### config.mk
export PLATFORM = asap7
export DESIGN_NAME = multicycle_control
export DESIGN_NICKNAME = d
export VERILOG_FILES = /design/src/rtl/multicycle_control_pkg.sv /design/src/rtl/alu_decoder.sv /design/src/rtl/multicycle_control.sv
export SDC_FILE = /design/constraint.sdc
export NUM_CORES = 1
export LEC_CHECK = 0
export BUFFER_PORTS_ARGS = -buffer_cell BUFx4_ASAP7_75t_R
export CORE_ASPECT_RATIO = 0.7
export CORE_MARGIN = 2.5
export CORE_UTILIZATION = 35
export CORNER = TC
export CTS_BUF_LIST = BUFx2_ASAP7_75t_R
export CTS_CLUSTER_DIAMETER = 10
export DETAILED_ROUTE_END_ITERATION = 7
export HOLD_SLACK_MARGIN = 12.0
export PLACE_DENSITY = 0.66
export SLEW_MARGIN = 20
export SYNTH_ARGS = -nofsm -noshare
export SYNTH_HDL_FRONTEND = slang
export SYNTH_SLANG_ARGS = --single-unit
### constraint.sdc
# times in ps, capacitances in fF
create_clock -name clk -period 459 [get_ports clk]
set_input_delay 22.95 -clock clk [delete_from_list [all_inputs] [get_ports clk]]
set_output_delay 22.95 -clock clk [all_outputs]
set_load 2 [all_outputs]
### src/rtl/multicycle_control_pkg.sv
// Shared types and encodings for the multicycle RISC-V control unit:
// FSM states, opcodes, ALU codes and datapath mux selects.
package multicycle_control_pkg;

  typedef enum logic [3:0] {
    StFetch,
    StDecode,
    StMemAdr,
    StMemRead,
    StMemWb,
    StMemWrite,
    StExecR,
    StExecI,
    StAluWb,
    StBeq,
    StJal
  } state_e;

  localparam logic [6:0] OpLw  = 7'b0000011;
  localparam logic [6:0] OpSw  = 7'b0100011;
  localparam logic [6:0] OpR   = 7'b0110011;
  localparam logic [6:0] OpI   = 7'b0010011;
  localparam logic [6:0] OpBeq = 7'b1100011;
  localparam logic [6:0] OpJal = 7'b1101111;

  localparam logic [2:0] AluAdd = 3'b000;
  localparam logic [2:0] AluSub = 3'b001;
  localparam logic [2:0] AluAnd = 3'b010;
  localparam logic [2:0] AluOr  = 3'b011;
  localparam logic [2:0] AluSlt = 3'b101;

  // Coarse ALU request from the FSM; AluOpFunct defers to funct3/funct7.
  localparam logic [1:0] AluOpAdd   = 2'b00;
  localparam logic [1:0] AluOpSub   = 2'b01;
  localparam logic [1:0] AluOpFunct = 2'b10;

  localparam logic AdrPc  = 1'b0;
  localparam logic AdrAlu = 1'b1;

  localparam logic [1:0] ResAluOut    = 2'b00;
  localparam logic [1:0] ResData      = 2'b01;
  localparam logic [1:0] ResAluResult = 2'b10;

  localparam logic [1:0] SrcAPc    = 2'b00;
  localparam logic [1:0] SrcAOldPc = 2'b01;
  localparam logic [1:0] SrcARd1   = 2'b10;

  localparam logic [1:0] SrcBRd2  = 2'b00;
  localparam logic [1:0] SrcBImm  = 2'b01;
  localparam logic [1:0] SrcBFour = 2'b10;

  localparam logic [1:0] ImmI = 2'b00;
  localparam logic [1:0] ImmS = 2'b01;
  localparam logic [1:0] ImmB = 2'b10;
  localparam logic [1:0] ImmJ = 2'b11;

  function automatic logic [1:0] imm_src(input logic [6:0] opcode);
    logic [1:0] sel;
    unique case (opcode)
      OpSw:    sel = ImmS;
      OpBeq:   sel = ImmB;
      OpJal:   sel = ImmJ;
      default: sel = ImmI;
    endcase
    return sel;
  endfunction

  function automatic logic op_supported(input logic [6:0] opcode);
    return (opcode == OpLw) || (opcode == OpSw) || (opcode == OpR) ||
           (opcode == OpI) || (opcode == OpBeq) || (opcode == OpJal);
  endfunction

endpackage

### src/rtl/alu_decoder.sv
// Combinational ALU operation decode from the FSM's coarse request plus
// funct3 / funct7[5].
module alu_decoder
  import multicycle_control_pkg::*;
(
  input  logic [1:0] aluOp,
  input  logic       op5,
  input  logic [2:0] f3,
  input  logic       f7,
  output logic [2:0] aluControl
);

  always_comb begin
    aluControl = AluAdd;
    case (aluOp)
      AluOpAdd: aluControl = AluAdd;
      AluOpSub: aluControl = AluSub;
      default: begin
        case (f3)
          // op5 separates R-type from I-type: addi has no subtract form.
          3'b000:  aluControl = (op5 && f7) ? AluSub : AluAdd;
          3'b010:  aluControl = AluSlt;
          3'b110:  aluControl = AluOr;
          3'b111:  aluControl = AluAnd;
          default: aluControl = AluAdd;
        endcase
      end
    endcase
  end

endmodule

### src/rtl/multicycle_control.sv
// Multicycle RISC-V control FSM: sequences the shared datapath, counts
// retired instructions and flags unsupported opcodes.
module multicycle_control
  import multicycle_control_pkg::*;
(
  input  logic        clk,
  input  logic        rstN,
  input  logic [6:0]  op,
  input  logic [2:0]  f3,
  input  logic        f7,
  input  logic        zero,
  output logic        pcWrite,
  output logic        adrSrc,
  output logic        memWrite,
  output logic        irWrite,
  output logic [1:0]  resSrc,
  output logic [1:0]  ALUSrcA,
  output logic [1:0]  ALUSrcB,
  output logic [2:0]  ALUControl,
  output logic [1:0]  inmSrc,
  output logic        regWrite,
  output logic [31:0] instret,
  output logic        illegal
);

  state_e      r_state;
  state_e      w_next;
  logic [31:0] r_instret;
  logic        r_illegal;

  logic        w_pc_write;
  logic        w_mem_write;
  logic        w_ir_write;
  logic        w_reg_write;
  logic        w_adr_src;
  logic [1:0]  w_res_src;
  logic [1:0]  w_src_a;
  logic [1:0]  w_src_b;
  logic [1:0]  w_alu_op;
  logic        w_retire;
  logic        w_bad_op;

  always_comb begin
    w_next = StFetch;
    unique case (r_state)
      StFetch:  w_next = StDecode;
      StDecode: begin
        unique case (op)
          OpLw, OpSw: w_next = StMemAdr;
          OpR:        w_next = StExecR;
          OpI:        w_next = StExecI;
          OpBeq:      w_next = StBeq;
          OpJal:      w_next = StJal;
          default:    w_next = StFetch;
        endcase
      end
      StMemAdr:                 w_next = (op == OpSw) ? StMemWrite : StMemRead;
      StMemRead:                w_next = StMemWb;
      StExecR, StExecI, StJal:  w_next = StAluWb;
      default:                  w_next = StFetch;
    endcase
  end

  always_comb begin
    w_pc_write  = 1'b0;
    w_mem_write = 1'b0;
    w_ir_write  = 1'b0;
    w_reg_write = 1'b0;
    w_adr_src   = AdrPc;
    w_res_src   = ResAluOut;
    w_src_a     = SrcAPc;
    w_src_b     = SrcBRd2;
    w_alu_op    = AluOpAdd;
    unique case (r_state)
      StFetch: begin
        w_ir_write = 1'b1;
        w_pc_write = 1'b1;
        w_src_b    = SrcBFour;
        w_res_src  = ResAluResult;
      end
      StDecode: begin
        w_src_a = SrcAOldPc;
        w_src_b = SrcBImm;
      end
      StMemAdr: begin
        w_src_a = SrcARd1;
        w_src_b = SrcBImm;
      end
      StMemRead: w_adr_src = AdrAlu;
      StMemWb: begin
        w_res_src   = ResData;
        w_reg_write = 1'b1;
      end
      StMemWrite: begin
        w_adr_src   = AdrAlu;
        w_mem_write = 1'b1;
      end
      StExecR: begin
        w_src_a  = SrcARd1;
        w_alu_op = AluOpFunct;
      end
      StExecI: begin
        w_src_a  = SrcARd1;
        w_src_b  = SrcBImm;
        w_alu_op = AluOpFunct;
      end
      StAluWb: w_reg_write = 1'b1;
      StBeq: begin
        w_src_a    = SrcARd1;
        w_alu_op   = AluOpSub;
        w_pc_write = zero;
      end
      StJal: begin
        w_src_a    = SrcAOldPc;
        w_src_b    = SrcBFour;
        w_pc_write = 1'b1;
      end
      default: ;
    endcase
  end

  alu_decoder u_alu_decoder (
    .aluOp      (w_alu_op),
    .op5        (op[5]),
    .f3         (f3),
    .f7         (f7),
    .aluControl (ALUControl)
  );

  assign w_retire = (r_state == StMemWb) || (r_state == StMemWrite) ||
                    (r_state == StAluWb) || (r_state == StBeq);
  assign w_bad_op = (r_state == StDecode) && !op_supported(op);

  always_ff @(posedge clk or negedge rstN) begin
    if (!rstN) begin
      r_state   <= StFetch;
      r_instret <= 32'd0;
      r_illegal <= 1'b0;
    end else begin
      r_state <= w_next;
      if (w_retire) r_instret <= r_instret + 32'd1;
      if (w_bad_op) r_illegal <= 1'b1;
    end
  end

  // Write enables are gated by reset so nothing commits while it is held;
  // the remaining selects already show FETCH since the state resets there.
  assign pcWrite  = w_pc_write & rstN;
  assign memWrite = w_mem_write & rstN;
  assign irWrite  = w_ir_write & rstN;
  assign regWrite = w_reg_write & rstN;
  assign adrSrc   = w_adr_src;
  assign resSrc   = w_res_src;
  assign ALUSrcA  = w_src_a;
  assign ALUSrcB  = w_src_b;
  assign inmSrc   = imm_src(op);
  assign instret  = r_instret;
  assign illegal  = r_illegal;

endmodule
==> Yosys cells after proc, flatten, opt, wreduce, memory -nomap -nowiden <==
Index checks and enable logic that the tools add are counted.
{ "totals": {"register_bits": 37, "latch_bits": 0, "ramBits": 0, "mem_bits_ro": 0, "in_bits": 14, "out_inout_bits": 49, "wordCells": 67, "memories": 0} }
{ "op_classes": {"add_sub_neg": 1, "mul": 0, "n_div": 0, "magnitude_cmp": 0, "eq_ne": 20, "shift": 0, "mux": 16, "bitwise": 4, "reduce_logical": 23} }
{ "ops": {"columns": ["op", "n"], "rows": [
  ["case mux 4 bit (5 select lines)", 2],
  ["adder 32 x 1 -> 32 bit (second input constant)", 1],
  ["equality test 4 x 3 -> 1 bit (second input constant)", 4],
  ["case mux 2 bit (2 select lines)", 4],
  ["equality test 7 x 6 -> 1 bit (second input constant)", 2],
  ["equality test 7 bit (second input constant)", 2],
  ["equality test 4 bit (second input constant)", 3],
  ["case mux 3 bit (4 select lines)", 1],
  ["OR reduction 2 bit", 6],
  ["equality test 4 x 2 -> 1 bit (second input constant)", 2],
  ["logical OR 1 bit", 8],
  ["equality test 7 x 2 -> 1 bit (second input constant)", 1],
  ["equality test 7 x 5 -> 1 bit (second input constant)", 1],
  ["equality test 3 bit (second input constant)", 2],
  ["case mux 2 bit (3 select lines)", 1],
  ["case mux 3 bit (2 select lines)", 1],
  ["OR reduction 3 bit", 2],
  ["2-to-1 mux 1 bit", 5],
  ["bitwise AND 1 bit", 4],
  ["equality test 4 x 1 -> 1 bit (second input constant)", 1],
  ["logical NOT 4 bit", 1],
  ["OR reduction 4 bit", 1],
  ["equality test 3 x 2 -> 1 bit (second input constant)", 1],
  ["logical NOT 3 bit", 1],
  ["6 further kinds", 7]
]} }

==> Depth between registers and ports, before layout <==
Gate-level depths: netlist of run 1.
{ "logic_depth": {"depth_word": 8, "ltp_mapped": 6} }

==> Hierarchy <==
From an unflattened synthesis of run 1, not the netlist that was laid out.
{ "unflattened": {"hier_cells": 226, "area_unflattened_um2": 32.426} }
{ "by_module_without_submodules": {"columns": ["module", "instances", "cells_each", "area_per_inst_um2"], "rows": [
  ["multicycle_control", 1, 217, 31.697],
  ["alu_decoder", 1, 9, 0.729]
]} }

==> Worst setup path before layout of run 1 <==
No wires, ideal clock.
{ "synth_timing": {"path_type": "reg-to-reg", "start": "register r_instret[3] (netlist: instret[3])", "end": "register r_instret[27] (netlist: instret[27])", "setup_ps": 26.7, "arrival_time_ps": 257.6, "t_required_ps": 432.3, "path_slack_ps": 174.7, "stages_incl_launch_ff": 6, "synth_period_minus_slack_ps": 284.3, "path_cell_list": "DFFASRHQNx1 OR4x1 OR5x1 BUFx3 OR5x1 XNOR2x1"} }
{ "synth_between": {"elab_chain_len": 1} }
{ "synth_lines": {"columns": ["element", "line_no", "rtl"], "rows": [
  ["from (decl)", "multicycle_control.sv:28", "logic [31:0] r_instret;"],
  ["from (signal assigned)", "multicycle_control.sv:141", "if (w_retire) r_instret <= r_instret + 32'd1;"],
  ["adder 32 x 1 -> 32 bit", "multicycle_control.sv:141", null]
]} }
No other way between the ends.
A chain may end at the register's enable or synchronous reset.

==> Worst setup path after layout of run 1 <==
{ "layout_timing": {"start": "register r_state[1]", "end": "output port ALUControl[0]"} }
{ "layout_between": {"elab_chain_len": 5, "elab_cells_between_ends": 8, "cone_classes": "eq/ne (4); mux (2); reduce/logical (2)"} }
{ "layout_lines": {"columns": ["element", "line_no", "rtl"], "rows": [
  ["from (decl)", "multicycle_control.sv:26", "state_e r_state;"],
  ["from (signal assigned)", "multicycle_control.sv:136", "r_state <= StFetch;"],
  ["from (signal assigned)", "multicycle_control.sv:140", "r_state <= w_next;"],
  ["equality test 4 x 3 -> 1 bit", "multicycle_control.sv:74", "unique case (r_state)"],
  ["OR reduction 2 bit (no source line)", null, null],
  ["case mux 2 bit (2 select lines) (*)", "multicycle_control.sv:74", null],
  ["equality test 2 x 1 -> 1 bit / logical NOT 2 bit (equally long branches)", "alu_decoder.sv:15", "case (aluOp)"],
  ["case mux 3 bit (2 select lines) (*)", "alu_decoder.sv:15", null],
  ["to (decl)", "multicycle_control.sv:19", "output logic [2:0] ALUControl,"]
]} }
Every way passes the cells marked *; elsewhere a longest branch is shown, timed or not.

==> metrics.yaml, run 1 <==
status:
  status: "finished, final reports clean"
routing:
  wl_per_cell_um: 2.05
  dr.first_iter.drc_count: 88
  wirelength_um: 816
  drt_pass1_iterations: 3
  antenna_left: 0
  via_count: 2582
  drcViolationCount: 0
  via_per_inst: 6.47
layout:
  nFillCells: 476
  multi_input_area_um2: 16.9
  seqCellArea_um2: 14.0
  area_growth_pct: 28.9
  insertedDiodeCount: 0
  mostFrequentLayoutCells: "BUFx4, INVx1, DFFASRHQNx1, TIEHIx1, XNOR2x2"
  final_common_cell: "BUFx4"
  nNetsFinal: 354
  final_layout_size_suffix_gt1_frac: 0.358
sta:
  finalWorstSetupSlack_ps: 91.7
  final.period_utilization: 0.800
  finalSetupViolations: 0
  tns_ps: 0
  rsz0062_at_grt: "no"
  timing.fmax_mhz: 2720
  tightest_slew_ps: 163
  drv_slew: 0
  relSlewSlack: 0.491
  hold_viol_final: 0
  fin_skew_ps: 7.16
  period_needed_ps: 367
  hold-worst-slack_ps: 15.1
worst_setup_path:
  cp_max_fo: 13
  worstPathRequired_ps: 436
  path_buf_inv: 2
  timing.rr.end: "instret[30]$_DFFE_PN0P_"
  rr_startpoint: "r_state[1]$_DFF_PN0_"
  worstSetupEndpointType: "output port"
  ff2ff_setup_slack_ps: 104
  cpMaxStageDelayCell: "DFFASRHQNx1"
  crit_family: "flip-flops"
  cp-start-kind: "register"
  path_cells: "INVx1 > AND3x1 > OA211x2 > AO21x1 > BUFx4"
  worstSetupPathType: "reg -> out"
  slowest_delay_ps: 105
  cp_data_arrival_time_ps: 344
  reg2reg_depth: 4
synth:
  synth_area_leaders: "DFFASRHQNx1, XNOR2x2, OR4x1, INVx1, OR3x1"
  synth_simple_gate_area_share: 0.277
  syn_area_per_cell_um2: 0.139
  yosys.area_share.adder: 0
  synth.largest_area_cell: "DFFASRHQNx1"
  synth_comb_area_leader: "simple AND/OR/NAND/NOR gates"
  synth_area_um2: 33.5
  synth_top_area_frac: 0.419
  synth-xor-area-share: 0.165
  synth_compound_area_frac: 0.0618
  synth_seq_cells: 37
  synth_cell_type_count: 24
  seq_area_frac_synth: 0.419
  ys_warn_count: 1
  syn_inst: 241
global_routing:
  grt-ovfl-total: 0
  grt_pass1_wl_um: 1260
  grt_usage: 0.0437
  grt_max_degree: 38
  grt_pass1_vias: 2377
floorplan:
  boundaryPins: 63
  core_um2: 90.9
  fp.dieArea_um2: 220
  initial_core_util: 0.368
  die_width_um: 16.7
  die_h_um: 13.2
  row_count: 29
placed_design:
  dpl_worst_slack_ps: 117
  place_hpwl_um: 656
  io_buffers: 62
  gp_congestion: 0.549
clocking:
  cts_root_buf: "BUFx2"
  postCtsResizedCells: 0
  cts_htree_levels: 2
  cts_buffers: 5
  cts_sinks: 37
  clk_path_buf_depth: 2
  cts_tree: "done"
  clkLatencyLatePin_ps: 53
  hold_buffers: 3
  clk_pin_slew_ps: 34
  cts_setup_buffers: 0
flow_run:
  max-cap-violations: 0
pwr:
  ir_worst_vdd_v: 0.00125
  power_density_nw_per_um2: 4680
  static-leakage-power_nw: 37.8
  total_power_uw: 202
worst_hold_path:
  min_path_type: "in -> reg"
  hold_depth: 4
  holdCritStartpoint: "op[5]"
  hold_end: "r_state[0]$_DFF_PN0_"
worst max path at each step:
stage                           startpoint                 endpoint  slack (ps)  depth (start not counted)
detailed placement    r_state[1]$_DFF_PN0_  instret[30]$_DFFE_PN0P_         117                          4
global route          r_state[1]$_DFF_PN0_            ALUControl[0]          80                          5
CTS                   r_state[1]$_DFF_PN0_            ALUControl[0]          93                          5
floorplan           instret[3]$_DFFE_PN0P_  instret[27]$_DFFE_PN0P_         175                          5
global placement      r_state[1]$_DFF_PN0_  instret[30]$_DFFE_PN0P_         127                          4
finish                r_state[1]$_DFF_PN0_            ALUControl[0]          92                          5
synthesized netlist by cell type:
master       number
OAI21x1           2
AO32x1            1
NAND2x1           2
DFFASRHQNx1      37
XNOR2x1           6
AND2x2            8
OA21x2            4
INVx1            42
AO21x1           11
AND3x1           14
OR3x1            18
BUFx2             7
OR5x1            11
AND4x1            8
AOI21x1           1
OA211x2           2
BUFx3             2
TIEHIx1           1
XOR2x2            2
XNOR2x2          26
OR4x1            20
NOR2x1            8
OR2x2             7
NAND3x1           1
power by group:
part / switching, mW / internal (mW)
Clock: 0.0308 / 0.0144
Combinational: 0.0356 / 0.0444
Sequential: 0.0119 / 0.0649
cell type report:
cell class / instances / area share
Clock buffer: 6 / 0.0101
Clock inverter: 2 / 0.00270
Inverter: 42 / 0.0426
Multi-Input combinational cell: 152 / 0.391
Sequential cell: 37 / 0.325
Tap cell: 58 / 0.0392
Tie cell: 37 / 0.0375
Timing Repair Buffer: 65 / 0.152
worst reg2reg max path: cells and delay by family (launching register included):
kind	cells	stage delay, ps
xor+xnor	1	30
buf+inv	1	59
flops	1	105
simple gates	2	143
state kept, by name, summed over array words and instances, names as in the netlist:
signal / flops
r_state: 4
instret: 32
illegal: 1
cells by family (layout without fill, tap and decap cells):
family	Yosys count	after routing
other	1	37
AND/OR/NAND/NOR	97	97
buffers and inverters	51	115
XOR/XNOR	34	34
flip-flops	37	37
AO/OA/AOI/OAI	21	21
layer usage:
layer	part of all wire	track usage	vias to the layer above	wire, um
M1	-	-	969	-
M2	0.38	0.0940	1426	306
M3	0.47	0.0840	142	384
M4	0.10	0.0203	45	84
M5	0.049	0.0147	0	40
M6	0	0	0	0
M7	0	0	-	0
through the flow:
stage | utilization | area, um^2 | cells
finish | 0.475 | 43.2 | 399
global placement | 0.466 | 42.4 | 388
floorplan | - | 35.1 | 277
global route | 0.475 | 43.2 | 399
detailed placement | 0.466 | 42.4 | 388
CTS | 0.475 | 43.2 | 399
Power figures use the tool's default switching activity.
==> run 2, diff against run 1 <==
==> constraint.sdc (replaced) <==
# times in ps, capacitances in fF
create_clock -name clk -period 370 [get_ports clk]
set_input_delay 18.5 -clock clk [delete_from_list [all_inputs] [get_ports clk]]
set_output_delay 18.5 -clock clk [all_outputs]
set_load 2 [all_outputs]
==> run 2 against run 1 <==
Against the previous run:
- core utilization grew 0.47 points
- first-iteration DRC count shrank 9.1%
- non-clock buffer count grew 5
- critical path type unchanged
- design area grew 0.98%
- largest power group unchanged
==> metrics.yaml, run 2 (same netlist as run 1, synthesis figures left out) <==
status:
  status: "finished, final reports clean"
layout:
  fin_area_um2: 43.6
  insertedDiodeCount: 0
  instances_no_fill: 404
  final_layout_size_suffix_gt1_frac: 0.367
  nFillCells: 465
  multi_input_area_um2: 16.9
  seqCellArea_um2: 14.0
  largest_reg_flops: 32
  area_growth_pct: 30.2
  nNetsFinal: 359
  final_common_cell: "BUFx4"
  mostFrequentLayoutCells: "BUFx4, INVx1, DFFASRHQNx1, TIEHIx1, XNOR2x2"
sta:
  rsz0062_at_grt: "no"
  drv_slew: 0
  period_needed_ps: 333
  tightest_slew_ps: 179
  relSlewSlack: 0.439
  timing.fmax_mhz: 3000
  hold_viol_final: 0
  tns_ps: 0
  fin_skew_ps: 5.68
  finalSetupViolations: 0
  final.period_utilization: 0.900
placed_design:
  gp_congestion: 0.558
  placed_cells: 391
  io_buffers: 62
  post_dp_cell_area_um2: 42.7
  place_hpwl_um: 653
clocking:
  clk_pin_slew_ps: 33
  cts_setup_buffers: 0
  cts_sinks: 37
  cts_tree: "done"
  cts_htree_levels: 2
  cts_root_buf: "BUFx2"
  clkLatencyLatePin_ps: 53
  clk_path_buf_depth: 2
  cts_buffers: 5
floorplan:
  core_um2: 90.9
  boundaryPins: 63
  initial_core_util: 0.368
  row_count: 29
  fp.dieArea_um2: 220
  die_h_um: 13.2
  die_width_um: 16.7
routing:
  via_count: 2548
  wl_per_cell_um: 2.00
  wirelength_um: 808
  wl_m4_um: 102
  antenna_left: 0
  drt_pass1_iterations: 3
  dr.first_iter.drc_count: 80
  wl_m2_um: 295
  via_per_inst: 6.31
  drcViolationCount: 0
  wl_m3_um: 365
pwr:
  ir_worst_vdd_v: 0.00118
  static-leakage-power_nw: 38.6
  total_power_uw: 252
  power_density_nw_per_um2: 5780
worst_setup_path:
  cpMaxStageDelayCell: "DFFASRHQNx1"
  cp_max_fo: 15
  cp-start-kind: "register"
  slowest_delay_ps: 107
  crit_family: "flip-flops"
  timing.rr.end: "instret[30]$_DFFE_PN0P_"
  path_buf_inv: 2
  worstSetupPathType: "reg -> out"
  rr_startpoint: "instret[2]$_DFFE_PN0P_"
  path_cells: "INVx1 > AND3x1 > OR3x1 > AND4x1 > BUFx4"
  reg2reg_depth: 4
  worstPathRequired_ps: 352
  ff2ff_setup_slack_ps: 51
  cp_data_arrival_time_ps: 315
  worstSetupEndpointType: "output port"
worst_hold_path:
  hold_depth: 4
  min_path_type: "in -> reg"
  holdCritStartpoint: "op[2]"
  hold_end: "illegal$_DFFE_PN0P_"
global_routing:
  grt_usage: 0.0446
  grt_pass1_wl_um: 1280
  grt-ovfl-total: 0
  grt_pass1_vias: 2415
  grt_max_degree: 38
flow_run:
  max-cap-violations: 0
[run 2: cell types whose count changed in the layout (fill, tap and decap cells not counted)]
cell | before | now
BUFx2 | 9 | 11
BUFx3 | 0 | 3
INVx2 | 2 | 1
INVx3 | 0 | 1
[run 2: power by group]
part / switching [mW] / internal, mW / leakage (nW)
logic: 0.0453 / 0.0559 / 32.7
clock network: 0.0389 / 0.0182 / 0.537
registers: 0.0133 / 0.0805 / 5.38
[run 2: repair_timing]
item | CTS | global route
setup endpoints to repair | 0 | 0
resized for setup | 0 | 0
endpoints found under the hold margin | 39 | 0
hold buffers | 5 | 0
[run 2: through the flow]
step / hold slack (ps) / util / setup WS, ps
after detailed placement: 40.7 / 0.469 / 62.8
after global placement: 42.0 / 0.469 / 68.0
after floorplan: -2.66 / - / 85.7
final: 19.7 / 0.480 / 36.9
after CTS: 18.5 / 0.480 / 38.5
after global routing: 17.7 / 0.480 / 23.7
[run 2: final cells by class]
type,count,area share
clock buffers,6,0.0100
inverters,42,0.0421
well taps,58,0.0388
flip-flops and latches,37,0.322
repair buffers,70,0.160
tie cells,37,0.0371
multi-input cells,152,0.388
clock inverters,2,0.00301
[run 2: worst max path at each step]
| stage | start | to | depth (start not counted) |
|---|---|---|---|
| 6_report | r_state[0]$_DFF_PN0_ | pcWrite | 5 |
| 4_1_cts | r_state[0]$_DFF_PN0_ | pcWrite | 5 |
| 5_1_grt | r_state[0]$_DFF_PN0_ | pcWrite | 5 |
| 3_3_place_gp | instret[3]$_DFFE_PN0P_ | instret[30]$_DFFE_PN0P_ | 4 |
| 2_1_floorplan | instret[3]$_DFFE_PN0P_ | instret[27]$_DFFE_PN0P_ | 5 |
| 3_5_place_dp | instret[3]$_DFFE_PN0P_ | instret[30]$_DFFE_PN0P_ | 4 |
[run 2: worst register-to-register path, stage by stage, from the launching register on]
cell and delay, ps:
DFFASRHQNx1 82, OR4x1 54, OR4x1 77, OR5x1 60, XNOR2x2 31
[run 2: per-layer routing]
metal / up-vias / part of all wire / global-route usage
M5: 0 / 0.057 / 0.0173
M1: 980 / - / -
M3: 166 / 0.45 / 0.0805
M4: 48 / 0.13 / 0.0233
M7: - / 0 / 0
M2: 1354 / 0.37 / 0.0975
M6: 0 / 0 / 0
